## src/rtl/pipe_pkg.sv

```systemverilog
// Encodings shared by the RV32 pipeline control path: result sources,
// forward selects, next-PC select and the hazard sequencer states.
package pipe_pkg;

  typedef enum logic [1:0] {
    RS_ALU  = 2'b00,
    RS_LOAD = 2'b01,
    RS_IMM  = 2'b10
  } result_src_e;

  typedef enum logic [1:0] {
    FW_RF   = 2'b00,
    FW_W    = 2'b01,
    FW_MIMM = 2'b10,
    FW_MALU = 2'b11
  } fwd_sel_e;

  localparam logic [1:0] PC4 = 2'b00;

  typedef enum logic [1:0] {
    IDLE,
    LOAD_BUB,
    MUL_BUSY,
    MEM_WAIT
  } hazard_state_e;

endpackage

```

## src/rtl/hazard_fwd_sel.sv

```systemverilog
// Operand forward select for one E-stage source register. A load sitting
// in M has no data yet, so it falls back to the register file.
module hazard_fwd_sel
  import pipe_pkg::*;
#(
  parameter int REG_AW = 5
) (
  input  logic [REG_AW-1:0] rs,
  input  logic [REG_AW-1:0] m_rd,
  input  logic [REG_AW-1:0] w_rd,
  input  logic              m_reg_write,
  input  logic              w_reg_write,
  input  logic [1:0]        m_result_src,
  output logic [1:0]        fwd_src
);

  always_comb begin
    fwd_src = FW_RF;
    if (rs == '0) begin
      fwd_src = FW_RF;
    end else if (m_reg_write && (rs == m_rd)) begin
      if (m_result_src == RS_ALU) begin
        fwd_src = FW_MALU;
      end else if (m_result_src == RS_IMM) begin
        fwd_src = FW_MIMM;
      end else begin
        fwd_src = FW_RF;
      end
    end else if (w_reg_write && (rs == w_rd)) begin
      fwd_src = FW_W;
    end
  end

endmodule

```

## src/rtl/hazard_ctrl.sv

```systemverilog
// Pipeline hazard unit for the 5-stage RV32 core: operand forwarding,
// sequenced stall/flush control and saturating performance counters.
module hazard_ctrl
  import pipe_pkg::*;
#(
  parameter int          REG_AW          = 5,
  parameter int unsigned LOAD_USE_CYCLES = 1,
  parameter int          CNT_W           = 32
) (
  input  logic              clk,
  input  logic              reset_x,
  input  logic [REG_AW-1:0] Di_rs1,
  input  logic [REG_AW-1:0] Di_rs2,
  input  logic [REG_AW-1:0] Ei_rs1,
  input  logic [REG_AW-1:0] Ei_rs2,
  input  logic [REG_AW-1:0] Ei_rd,
  input  logic [REG_AW-1:0] Mi_rd,
  input  logic [REG_AW-1:0] Wi_rd,
  input  logic [1:0]        Ei_PCSrc,
  input  logic [1:0]        Ei_resultSrc,
  input  logic [1:0]        Mi_resultSrc,
  input  logic              Mi_regWrite,
  input  logic              Wi_regWrite,
  input  logic              Ei_mulStart,
  input  logic              Ei_mulDone,
  input  logic              Mi_memReq,
  input  logic              Mi_memReady,
  output logic [1:0]        Eo_forwardIn1Src,
  output logic [1:0]        Eo_forwardIn2Src,
  output logic              Fo_stall,
  output logic              Do_stall,
  output logic              Eo_stall,
  output logic              Mo_stall,
  output logic              Do_flush,
  output logic              Eo_flush,
  output logic              Wo_flush,
  output logic [CNT_W-1:0]  Oo_stallCycles,
  output logic [CNT_W-1:0]  Oo_flushCount
);

  hazard_state_e state, state_nxt, ret_state, ret_nxt, eff_state;
  logic [2:0] bub_cnt, bub_nxt;
  logic mem_wait, lw_hit, redirect, mul_stall;
  logic f_stall, d_stall, e_stall, m_stall, d_flush, e_flush, w_flush;

  hazard_fwd_sel #(.REG_AW(REG_AW)) u_fwd1 (
    .rs           (Ei_rs1),
    .m_rd         (Mi_rd),
    .w_rd         (Wi_rd),
    .m_reg_write  (Mi_regWrite),
    .w_reg_write  (Wi_regWrite),
    .m_result_src (Mi_resultSrc),
    .fwd_src      (Eo_forwardIn1Src)
  );

  hazard_fwd_sel #(.REG_AW(REG_AW)) u_fwd2 (
    .rs           (Ei_rs2),
    .m_rd         (Mi_rd),
    .w_rd         (Wi_rd),
    .m_reg_write  (Mi_regWrite),
    .w_reg_write  (Wi_regWrite),
    .m_result_src (Mi_resultSrc),
    .fwd_src      (Eo_forwardIn2Src)
  );

  assign mem_wait = Mi_memReq & ~Mi_memReady;
  assign lw_hit   = (Ei_resultSrc == RS_LOAD) && (Ei_rd != '0) &&
                    ((Di_rs1 == Ei_rd) || (Di_rs2 == Ei_rd));
  assign redirect = (Ei_PCSrc != PC4);

  always_ff @(posedge clk or negedge reset_x) begin
    if (!reset_x) begin
      state     <= IDLE;
      ret_state <= IDLE;
      bub_cnt   <= '0;
    end else begin
      state     <= state_nxt;
      ret_state <= ret_nxt;
      bub_cnt   <= bub_nxt;
    end
  end

  // MEM_WAIT only freezes the pipe; once memory completes, behaviour is
  // that of the state it interrupted, so decode from the effective state.
  always_comb begin
    eff_state = (state == MEM_WAIT) ? ret_state : state;
    state_nxt = eff_state;
    ret_nxt   = ret_state;
    bub_nxt   = bub_cnt;
    mul_stall = 1'b0;
    f_stall   = 1'b0;
    d_stall   = 1'b0;
    e_stall   = 1'b0;
    m_stall   = 1'b0;
    d_flush   = 1'b0;
    e_flush   = 1'b0;
    w_flush   = 1'b0;

    if (mem_wait) begin
      f_stall   = 1'b1;
      d_stall   = 1'b1;
      e_stall   = 1'b1;
      m_stall   = 1'b1;
      w_flush   = 1'b1;
      state_nxt = MEM_WAIT;
      if (state != MEM_WAIT) ret_nxt = state;
    end else begin
      if (eff_state == MUL_BUSY) begin
        if (Ei_mulDone) state_nxt = IDLE;
        else            mul_stall = 1'b1;
      end else if ((eff_state == IDLE) && Ei_mulStart && !Ei_mulDone) begin
        mul_stall = 1'b1;
        state_nxt = MUL_BUSY;
      end

      if (mul_stall) begin
        f_stall = 1'b1;
        d_stall = 1'b1;
        e_stall = 1'b1;
      end else if (redirect) begin
        d_flush   = 1'b1;
        e_flush   = 1'b1;
        state_nxt = IDLE;
        bub_nxt   = '0;
      end else if (eff_state == LOAD_BUB) begin
        f_stall = 1'b1;
        d_stall = 1'b1;
        e_flush = 1'b1;
        bub_nxt = bub_cnt - 3'd1;
        if (bub_cnt <= 3'd1) begin
          state_nxt = IDLE;
          bub_nxt   = '0;
        end
      end else if ((eff_state == IDLE) && lw_hit) begin
        f_stall = 1'b1;
        d_stall = 1'b1;
        e_flush = 1'b1;
        if (LOAD_USE_CYCLES > 1) begin
          state_nxt = LOAD_BUB;
          bub_nxt   = 3'(LOAD_USE_CYCLES - 1);
        end
      end
    end
  end

  assign Fo_stall = reset_x & f_stall;
  assign Do_stall = reset_x & d_stall;
  assign Eo_stall = reset_x & e_stall;
  assign Mo_stall = reset_x & m_stall;
  assign Do_flush = reset_x & d_flush;
  assign Eo_flush = reset_x & e_flush;
  assign Wo_flush = reset_x & w_flush;

  always_ff @(posedge clk or negedge reset_x) begin
    if (!reset_x) begin
      Oo_stallCycles <= '0;
      Oo_flushCount  <= '0;
    end else begin
      if (Fo_stall && !(&Oo_stallCycles)) Oo_stallCycles <= Oo_stallCycles + CNT_W'(1);
      if (Do_flush && !(&Oo_flushCount))  Oo_flushCount  <= Oo_flushCount + CNT_W'(1);
    end
  end

endmodule
```

## config.mk

```make
export PLATFORM = asap7
export DESIGN_NAME = hazard_ctrl
export DESIGN_NICKNAME = d
export VERILOG_FILES = /design/src/rtl/pipe_pkg.sv /design/src/rtl/hazard_fwd_sel.sv /design/src/rtl/hazard_ctrl.sv
export SDC_FILE = /design/constraint.sdc
export NUM_CORES = 1
export LEC_CHECK = 0
export BUFFER_PORTS_ARGS = -buffer_cell BUFx2_ASAP7_75t_R
export CELL_PAD_IN_SITES_DETAIL_PLACEMENT = 1
export CELL_PAD_IN_SITES_GLOBAL_PLACEMENT = 1
export CORE_MARGIN = 1.5
export CORE_UTILIZATION = 46
export CORNER = WC
export CTS_CLUSTER_SIZE = 40
export DETAILED_ROUTE_END_ITERATION = 12
export GPL_ROUTABILITY_DRIVEN = 0
export HOLD_SLACK_MARGIN = 6.0
export PLACE_DENSITY_LB_ADDON = 0.1
export SLEW_MARGIN = 20
export SYNTH_ARGS = -nofsm -noshare
export SYNTH_HDL_FRONTEND = slang
export SYNTH_SLANG_ARGS = --single-unit
```

## constraint.sdc

```tcl
# times in ps, capacitances in fF
create_clock -name clk -period 1152 [get_ports clk]
set_input_delay 288 -clock clk [delete_from_list [all_inputs] [get_ports clk]]
set_output_delay 288 -clock clk [all_outputs]
set_load 3 [all_outputs]
```

After elaboration in Yosys (flattened, before gate mapping)
Index checks and enable logic that the tools add are counted.
Widths: inputs -> output; s select.
{ "word_totals": {"ff_bits": 71, "in_bits": 49, "elab_cells": 94} }
{ "op_classes": {"add_sub_neg": 3, "n_lt_le_gt_ge": 1, "n_eq_ne": 12, "mux": 38, "bitwise_logic": 9, "reduce_logical": 26} }
{ "op_table": {"columns": ["op", "n"], "rows": [
  ["$add 32x1->32 const B", 2],
  ["$reduce_and 32->1", 2],
  ["$eq 5x5->1", 6],
  ["$mux 2", 15],
  ["$mux 1", 20],
  ["$logic_and 1x1->1", 11],
  ["$logic_not 5->1", 2],
  ["$mux 3", 3],
  ["$and 1x1->1", 6],
  ["$eq 2x2->1 const B", 3],
  ["$reduce_bool 5->1", 1],
  ["$eq 2x1->1 const B", 2],
  ["$logic_not 2->1", 2],
  ["$reduce_bool 2->1", 2],
  ["$le 3x1->1 const B", 1],
  ["$logic_not 1->1", 3],
  ["$not 1->1", 3],
  ["$reduce_and 3->1", 1],
  ["$sub 3x1->3 const B", 1],
  ["$ne 2x2->1 const B", 1],
  ["$reduce_and 2->1", 1],
  ["$logic_or 1x1->1", 1]
]} }

Logic depth before layout (Yosys ltp)
Gate-level depths: netlist (run 1).
{ "depth": {"depth_word": 12, "ltp_mapped": 9} }

Cells and area by module
From an unflattened synthesis (run 1), not the netlist that was laid out.
{ "hier_totals": {"cells_unflattened": 447, "hier_area_um2": 64.137} }
{ "modules_own_cells": {"columns": ["module", "n_inst", "cells_each", "area_each_um2"], "rows": [
  ["hazard_ctrl", 1, 385, 57.197],
  ["hazard_fwd_sel", 2, 31, 3.470]
]} }

Worst setup path before layout (run 1)
Ideal clock, no wire load.
{ "synth_timing": {"path_type": "input -> output", "start": "in Di_rs2[2]", "end": "out Fo_stall", "arrival_time_ps": 592.3, "required_ps": 864.0, "path_slack_ps": 271.7, "cell_stages": 7, "n_path_buf": 2, "path_cell_list": "XNOR2x2 AND5x1 OA21x2 AND4x1 OR2x2 BUFx2 BUFx2"} }
{ "synth_via": {"elab_chain_len": 10} }
{ "synth_lines": {"columns": ["element", "line_no", "text"], "rows": [
  ["from (decl)", "hazard_ctrl.sv:13", "input logic [REG_AW-1:0] Di_rs2,"],
  ["$eq 5x5->1", "hazard_ctrl.sv:68", "((Di_rs1 == Ei_rd) || (Di_rs2 == Ei_rd));"],
  ["$logic_or 1x1->1", "hazard_ctrl.sv:68", null],
  ["$logic_and 1x1->1", "hazard_ctrl.sv:67", "assign lw_hit = (Ei_resultSrc == RS_LOAD) && (Ei_rd != '0) &&"],
  ["$logic_and 1x1->1", "hazard_ctrl.sv:134", "end else if ((eff_state == IDLE) && lw_hit) begin"],
  ["$mux 1 (5 in a row)", null, null],
  ["$and 1x1->1", null, null],
  ["to (decl)", "hazard_ctrl.sv:30", "output logic Fo_stall,"]
]} }
Every way passes these cells.

Final worst setup path (run 1)
{ "layout_timing": {"start": "in Ei_rd[2]", "end": "out Fo_stall"} }
{ "layout_via": {"elab_chain_len": 10, "elab_cells_between_ends": 13} }
{ "layout_lines": {"columns": ["element", "line_no", "text"], "rows": [
  ["from (decl)", "hazard_ctrl.sv:16", "input logic [REG_AW-1:0] Ei_rd,"],
  ["$eq 5x5->1 or $reduce_bool 5->1 (tied branches)", "hazard_ctrl.sv:68, hazard_ctrl.sv:67", null],
  ["$logic_or 1x1->1 or $logic_and 1x1->1 (tied branches)", "hazard_ctrl.sv:68, hazard_ctrl.sv:67", null],
  ["$logic_and 1x1->1 (*)", "hazard_ctrl.sv:67", null],
  ["$logic_and 1x1->1 (*)", "hazard_ctrl.sv:134", null],
  ["$mux 1 (*)", "hazard_ctrl.sv:134", null],
  ["$mux 1 (*)", "hazard_ctrl.sv:125", "end else if (eff_state == LOAD_BUB) begin"],
  ["$mux 1 (*)", "hazard_ctrl.sv:120", "end else if (redirect) begin"],
  ["$mux 1 (*)", "hazard_ctrl.sv:116", "if (mul_stall) begin"],
  ["$mux 1 (*)", "hazard_ctrl.sv:99", "if (mem_wait) begin"],
  ["$and 1x1->1 (*)", "hazard_ctrl.sv:146", "assign Fo_stall = reset_x & f_stall;"]
]} }
Every way passes the cells marked *; elsewhere a longest branch is shown, timed or not.

==> results of run 1 <==
state kept, by name, indices dropped and copies added, names as in the netlist:
signal,flops
Oo_flushCount,32
state,2
ret_state,2
bub_cnt,3
Oo_stallCycles,32
placed cells by master (no fill, tap or decap), types with 3 or more instances in the layout:
| master | n |
|---|---|
| AND2x2 | 13 |
| AND3x1 | 17 |
| AND4x1 | 18 |
| AO21x1 | 9 |
| AOI21x1 | 12 |
| BUFx2 | 122 |
| BUFx4 | 9 |
| DFFASRHQNx1 | 71 |
| INVx1 | 83 |
| NAND2x1 | 4 |
| NOR2x1 | 22 |
| OA21x2 | 7 |
| OAI21x1 | 8 |
| OR2x2 | 8 |
| OR3x1 | 19 |
| OR4x1 | 13 |
| OR4x2 | 3 |
| OR5x1 | 10 |
| TIEHIx1 | 71 |
| XNOR2x1 | 7 |
| XNOR2x2 | 68 |
per-stage QoR:
| stage | std cells | hold slack, ps |
|---|---|---|
| after floorplan | 485 | 81.7 |
| after global placement | 685 | 85.4 |
| after detailed placement | 685 | 87.6 |
| after CTS | 699 | 88.3 |
| after global routing | 699 | 91.4 |
| final | 699 | 87.1 |
cells by family (layout without fill, tap and decap cells):
group                     count (synthesis)  after routing  synth area share [%]
AOI/OAI and AO/OA                        43             43                  7.93
xor gates and xnor gates                 75             75                  19.8
buffers and inverters                    91            221                  7.27
and+or+nand+nor                         134            134                  20.9
other                                     1             71                0.0715
DFF                                      71             71                  44.0
report_power, final:
part	total, mW	switching [mW]	internal [mW]
combinational	0.0591	0.0311	0.0274
sequential	0.0708	0.00925	0.0614
clock	0.0386	0.0195	0.0191
worst min path at each step:
stage,end,slack [ps],cells past startpoint
after floorplan,Oo_flushCount[31]$_DFFE_PN0P_,82,1
after global placement,Oo_flushCount[31]$_DFFE_PN0P_,85,1
after detailed placement,Oo_flushCount[31]$_DFFE_PN0P_,88,1
after CTS,Oo_flushCount[31]$_DFFE_PN0P_,88,1
after global routing,Oo_flushCount[31]$_DFFE_PN0P_,91,1
final,Oo_flushCount[31]$_DFFE_PN0P_,87,1
metal layers:
metal  vias up  track usage, %  part of all wire (%)
M1        1662               -                     -
M2        2393            15.5                    38
M3         211            14.8                    48
M4          76            3.59                   8.8
M5           0            2.91                   4.9
M6           0               0                     0
M7           -               0                     0
area by class of cell:
| class | count | area, um^2 |
|---|---|---|
| well taps | 84 | 2.45 |
| clock inverters | 2 | 0.175 |
| multi-input cells | 252 | 29.8 |
| clock buffers | 12 | 1.47 |
| inverters | 83 | 3.63 |
| flip-flops and latches | 71 | 26.9 |
| tie cells | 71 | 3.11 |
| repair buffers | 124 | 9.07 |
| fillers | 982 | 53.8 |
==> results.md, run 1 <==
* Status: finished, final reports clean
* Worst Path Arrival at 605 ps
* M3 WL at 605 um
* Netlist Area Pre-Place at 61.2 um^2
* WS Path Type: in2out
* Mapped Cells at 415
* Yosys top cell area share at 44.0%
* Maxcap violations at 0
* Worst-path cell chain: BUFx2, XNOR2x2, AND5x1, OA21x2, AND4x1, OR2x2, BUFx2
* Clock sink count at 71
* Longest Clk Path Bufs at 2
* DRC viols at 0
* CTS tree: built
* Number of library cell types mapped by synthesis at 33
* Post-CTS Hold Buffers at 0
* Setup Viol. Count Final at 0
* Worst path required time at 864 ps
* CP max FO at 4
* M4 wire length at 111 um
* Ports at 124
* Slowest stage cell, crit path: AND5x1
* Worst skew pair latency at 92 ps
* Cell taking the most area after synthesis: DFFASRHQNx1
* Worst R2R End: Oo_stallCycles[2]$_DFFE_PN0P_
* Unrepaired setup endpoints after global routing: no
* Hold Startpoint: Oo_flushCount[31]$_DFFE_PN0P_
* TritonRoute pass-1 iters at 3
* Peak supply drop at 743 uV
* Min cycle time layout at 893 ps
* RR Startpoint: Oo_stallCycles[0]$_DFFE_PN0P_
* Top post-synthesis cells by area: DFFASRHQNx1, XNOR2x2, INVx1
* Port buffer count at 123
* LEAKAGE at 757 nW
* Most frequent cells after synthesis: INVx1, DFFASRHQNx1, XNOR2x2
* Placed instance area at 75.0 um^2
* DP HPWL at 1.04 mm
* GRT overflow at 0
* Top-count cell post-synth: INVx1
* Avg WL per Cell at 1.80 um
* Htree depth at 3
* First-pass GRT wire length at 2.09 mm
* Largest net degree at the start of global routing at 40
* CP startpoint kind: input port
* PwrDens at 2200 mW/mm^2
* CP top delay family: simple AND/OR/NAND/NOR gates
* Max incr delay on CP at 67 ps
* Final-stage net count at 661
* Crit path capture: Fo_stall
* Clock skew at 6.59 ps
* Vias per cell at 6.21
* Max Freq at 1120 MHz
* Power Total at 0.168 mW
* Vias in the first global route at 4457
* Post-CTS Setup Bufs at 0
* Critical path buffer and inverter count at 2
* Clock-pin slew on the worst setup and hold paths at 35 ps
* Rel. slew slack at 41.2%
* Row cnt at 42
* Post-layout instance area at 76.6 um^2
* Layout overhead on the synthesized area at 25.2%
* Antenna diodes at 0
* #FFs+latches synth at 71
* Die area at 211 um^2
* Final Hold Fails at 0
* Sequential share of the synthesized area at 44.0%
* Routed via count at 4342
* Yosys warns at 1
* Share of cells above drive strength 1 at 39.8%
* Remaining antenna violation count after routing at 0
* # resized after CTS at 0
* DR iter-0 viols at 75
* CTS Buf Count at 9
* Worst Setup SP: Ei_rd[2]
* Fin util at 58.7%
* Final Worst Setup Slack at 259 ps
* Worst min path class: reg2reg
* Critical path endpoint category: output pin
* Pre-CTS setup slack at 258 ps
* Worst path depth at 7
* All-Layer GR Usage at 7.51%
* Worst path most repeated cell: BUFx2
* Top FF cell, synth: DFFASRHQNx1
* DRT M2 WL at 477 um
* Core area at 130 um^2
* R2R depth at 6
* Height of the die at 14.5 um
* Chip Width at 14.5 um
* Routed WL at 1.26 mm
* Starting Density at 46.9%
* Post-Syn Area per Cell at 0.147 um^2
* Slew @ Worst Pin at 188 ps
* R2R Setup Slk at 540 ps
* Post-synth ARST share at 100%
* Setup_tns at 0 ps
* Root Buffer: BUFx4
* Slew Viols, Final at 0
* Post-route clock period utilization at 77.5%
Power figures use the tool's default switching activity.
==> run 2: changes to the inputs <==
--- a/config.mk
+++ b/config.mk
@@ -9,7 +9,7 @@
 export CELL_PAD_IN_SITES_DETAIL_PLACEMENT = 1
 export CELL_PAD_IN_SITES_GLOBAL_PLACEMENT = 1
 export CORE_MARGIN = 1.5
-export CORE_UTILIZATION = 46
+export CORE_UTILIZATION = 43
 export CORNER = WC
 export CTS_CLUSTER_SIZE = 40
 export DETAILED_ROUTE_END_ITERATION = 12
==> constraint.sdc (replaced) <==
# times in ps, capacitances in fF
create_clock -name clk -period 906 [get_ports clk]
set_input_delay 226.5 -clock clk [delete_from_list [all_inputs] [get_ports clk]]
set_output_delay 226.5 -clock clk [all_outputs]
set_load 3 [all_outputs]
==> run 2 against run 1 <==
  * Clock-buffer cell count increased by 1
  * Largest cell class unchanged
  * Routed wire length increased by 2.3%
  * Clock skew decreased by 0.62 ps
  * Critical path depth unchanged
  * Final area increased by 0.19%
  * Clock power increased by 29%
  * Core utilization decreased by 3.1 points
  * Sequential power increased by 27%
  * Worst setup slack got worse by 120 ps
  * Die area increased by 5.5%
  * Via count decreased by 0.81%
  * Hold slack got worse by 1.1 ps
==> results.md, run 2 (synthesis gave the netlist of run 1 again) <==
* First-pass GRT wire length at 2.13 mm (+1.6%)
* Port buffer count at 123 (unchanged)
* Post-CTS Setup Bufs at 0 (unchanged)
* Longest Clk Path Bufs at 2 (unchanged)
* Starting Density at 44.4% (-2.5 points)
* Power Total at 0.215 mW (+27%)
* Htree depth at 3 (unchanged)
* Worst min path class: reg2reg
* Status: finished, final reports clean
* Remaining antenna violation count after routing at 0 (unchanged)
* TritonRoute pass-1 iters at 3 (unchanged)
* Antenna diodes at 0 (unchanged)
* Max Freq at 1300 MHz
* Clock-pin slew on the worst setup and hold paths at 32 ps (-4 ps)
* DR iter-0 viols at 82 (+9.3%)
* Root Buffer: BUFx4
* DRC viols at 0 (unchanged)
* GRT overflow at 0 (unchanged)
* Row cnt at 43 (+2.4%)
* LEAKAGE at 758 nW (+0.17%)
* Biggest regs: Oo_flushCount: 32 flops, Oo_stallCycles: 32 flops, bub_cnt: 3 flops
* Slew Viols, Final at 0 (unchanged)
* Rel. slew slack at 42.8% (+1.5 points)
* Final-stage net count at 661 (unchanged)
* Post-CTS Hold Buffers at 0 (unchanged)
* Worst Path Arrival at 543 ps (-61 ps)
* Core area at 138 um^2 (+5.7%)
* Die area at 223 um^2 (+5.5%)
* All-Layer GR Usage at 7.19% (-0.31 points)
* Worst skew pair latency at 92 ps (about the same)
* Setup_tns at 0 ps (unchanged)
* Share of cells above drive strength 1 at 39.9% (+0.098 points)
* DRT M2 WL at 474 um (-0.63%)
* Routed WL at 1.28 mm (+2.3%)
* CTS Buf Count at 9 (unchanged)
* WS Path Type: in2out
* Post-route clock period utilization at 85.0%
* M4 wire length at 120 um (+8.1%)
* Vias per cell at 6.14 (-1.2%)
* Avg WL per Cell at 1.83 um (+1.9%)
* Height of the die at 14.9 um (+2.7%)
* R2R Setup Slk at 292 ps (-248 ps)
* Critical path endpoint category: output pin
* Top layer used by detailed routing: M5
* M3 WL at 637 um (+5.3%)
* Largest net degree at the start of global routing at 53 (+33%)
* Worst path required time at 680 ps (-184 ps)
* PwrDens at 2800 mW/mm^2 (+27%)
* CP max FO at 4 (unchanged)
* Min cycle time layout at 770 ps
* Chip Width at 14.9 um (+2.7%)
* # resized after CTS at 0 (unchanged)
* Maxcap violations at 0 (unchanged)
* Slew @ Worst Pin at 183 ps (-4.95 ps)
* Clock sink count at 71 (unchanged)
* Commonest non-fill, non-tap cell in the layout: BUFx2
* Routed via count at 4307 (-0.81%)
* Most frequent cells in the layout: BUFx2, INVx1, DFFASRHQNx1, TIEHIx1, XNOR2x2
* Peak supply drop at 1260 uV (+70%)
* Clock skew at 5.98 ps (-0.617 ps)
* Final Hold Fails at 0 (unchanged)
* Setup Viol. Count Final at 0 (unchanged)
* Unrepaired setup endpoints after global routing: no
* Vias in the first global route at 4417 (-0.90%)
* CP startpoint kind: input port
* DP HPWL at 1.05 mm (+1.1%)
* Layout overhead on the synthesized area at 25.4%
* CTS tree: built
* Ports at 124 (unchanged)
[run 2: cell types whose count changed in the layout (fill, tap and decap cells not counted), sizes merged]
cell  change
BUF       +1
[run 2: final timing paths]
kind                                           startpoint                             end  cells past startpoint
max                                              Ei_rd[2]                        Fo_stall                      7
min                        Oo_stallCycles[31]$_DFFE_PN0P_  Oo_stallCycles[31]$_DFFE_PN0P_                      1
max reg2reg                 Oo_stallCycles[0]$_DFFE_PN0P_  Oo_stallCycles[15]$_DFFE_PN0P_                      6
min reg2reg                Oo_stallCycles[31]$_DFFE_PN0P_  Oo_stallCycles[31]$_DFFE_PN0P_                      1
max in group asynchronous                         reset_x   Oo_flushCount[12]$_DFFE_PN0P_                      2
min in group asynchronous                         reset_x        ret_state[0]$_DFFE_PN0P_                      1
[run 2: area by class of cell]
cell class                      count  area [um^2]
Clock buffer                       13         1.55
Sequential cell                    71         26.9
Tap cell                           86         2.51
Tie cell                           71         3.11
Clock inverter                      2        0.160
Timing Repair Buffer              124         9.10
Fill cell                        1016         61.2
Multi-Input combinational cell    252         29.8
Inverter                           83         3.63
[run 2: worst max-delay path, cell delays in order]
cell     delay (ps)
BUFx2            29
XNOR2x2          45
AND5x1           67
OA21x2           39
AND4x1           50
OR2x2            44
BUFx2            41
[run 2: where the power goes]
part	internal, mW	switching (mW)	total [mW]
registers	0.0780	0.0118	0.0900
clock network	0.0250	0.0248	0.0498
logic	0.0349	0.0394	0.0749
total	0.138	0.0760	0.215
[run 2: metrics by stage]
stage          instance area [um^2]  setup WS, ps  util (%)  hold WS (ps)  std cells
3_5_place_dp                   75.0           135      54.4          86.4        687
3_3_place_gp                   75.0           140      54.4          86.0        687
6_report                       76.7           136      55.6          85.9        702
2_1_floorplan                  64.3           149         -          81.7        485
4_1_cts                        76.7           135      55.6          86.2        702
5_1_grt                        76.7           123      55.6          89.4        702
[run 2: per-layer routing]
metal / GRT usage [%] / vias to the layer above
M7: 0 / -
M6: 0 / 0
M5: 2.59 / 0
M4: 3.93 / 73
M3: 14.3 / 203
M2: 14.4 / 2368
M1: - / 1663
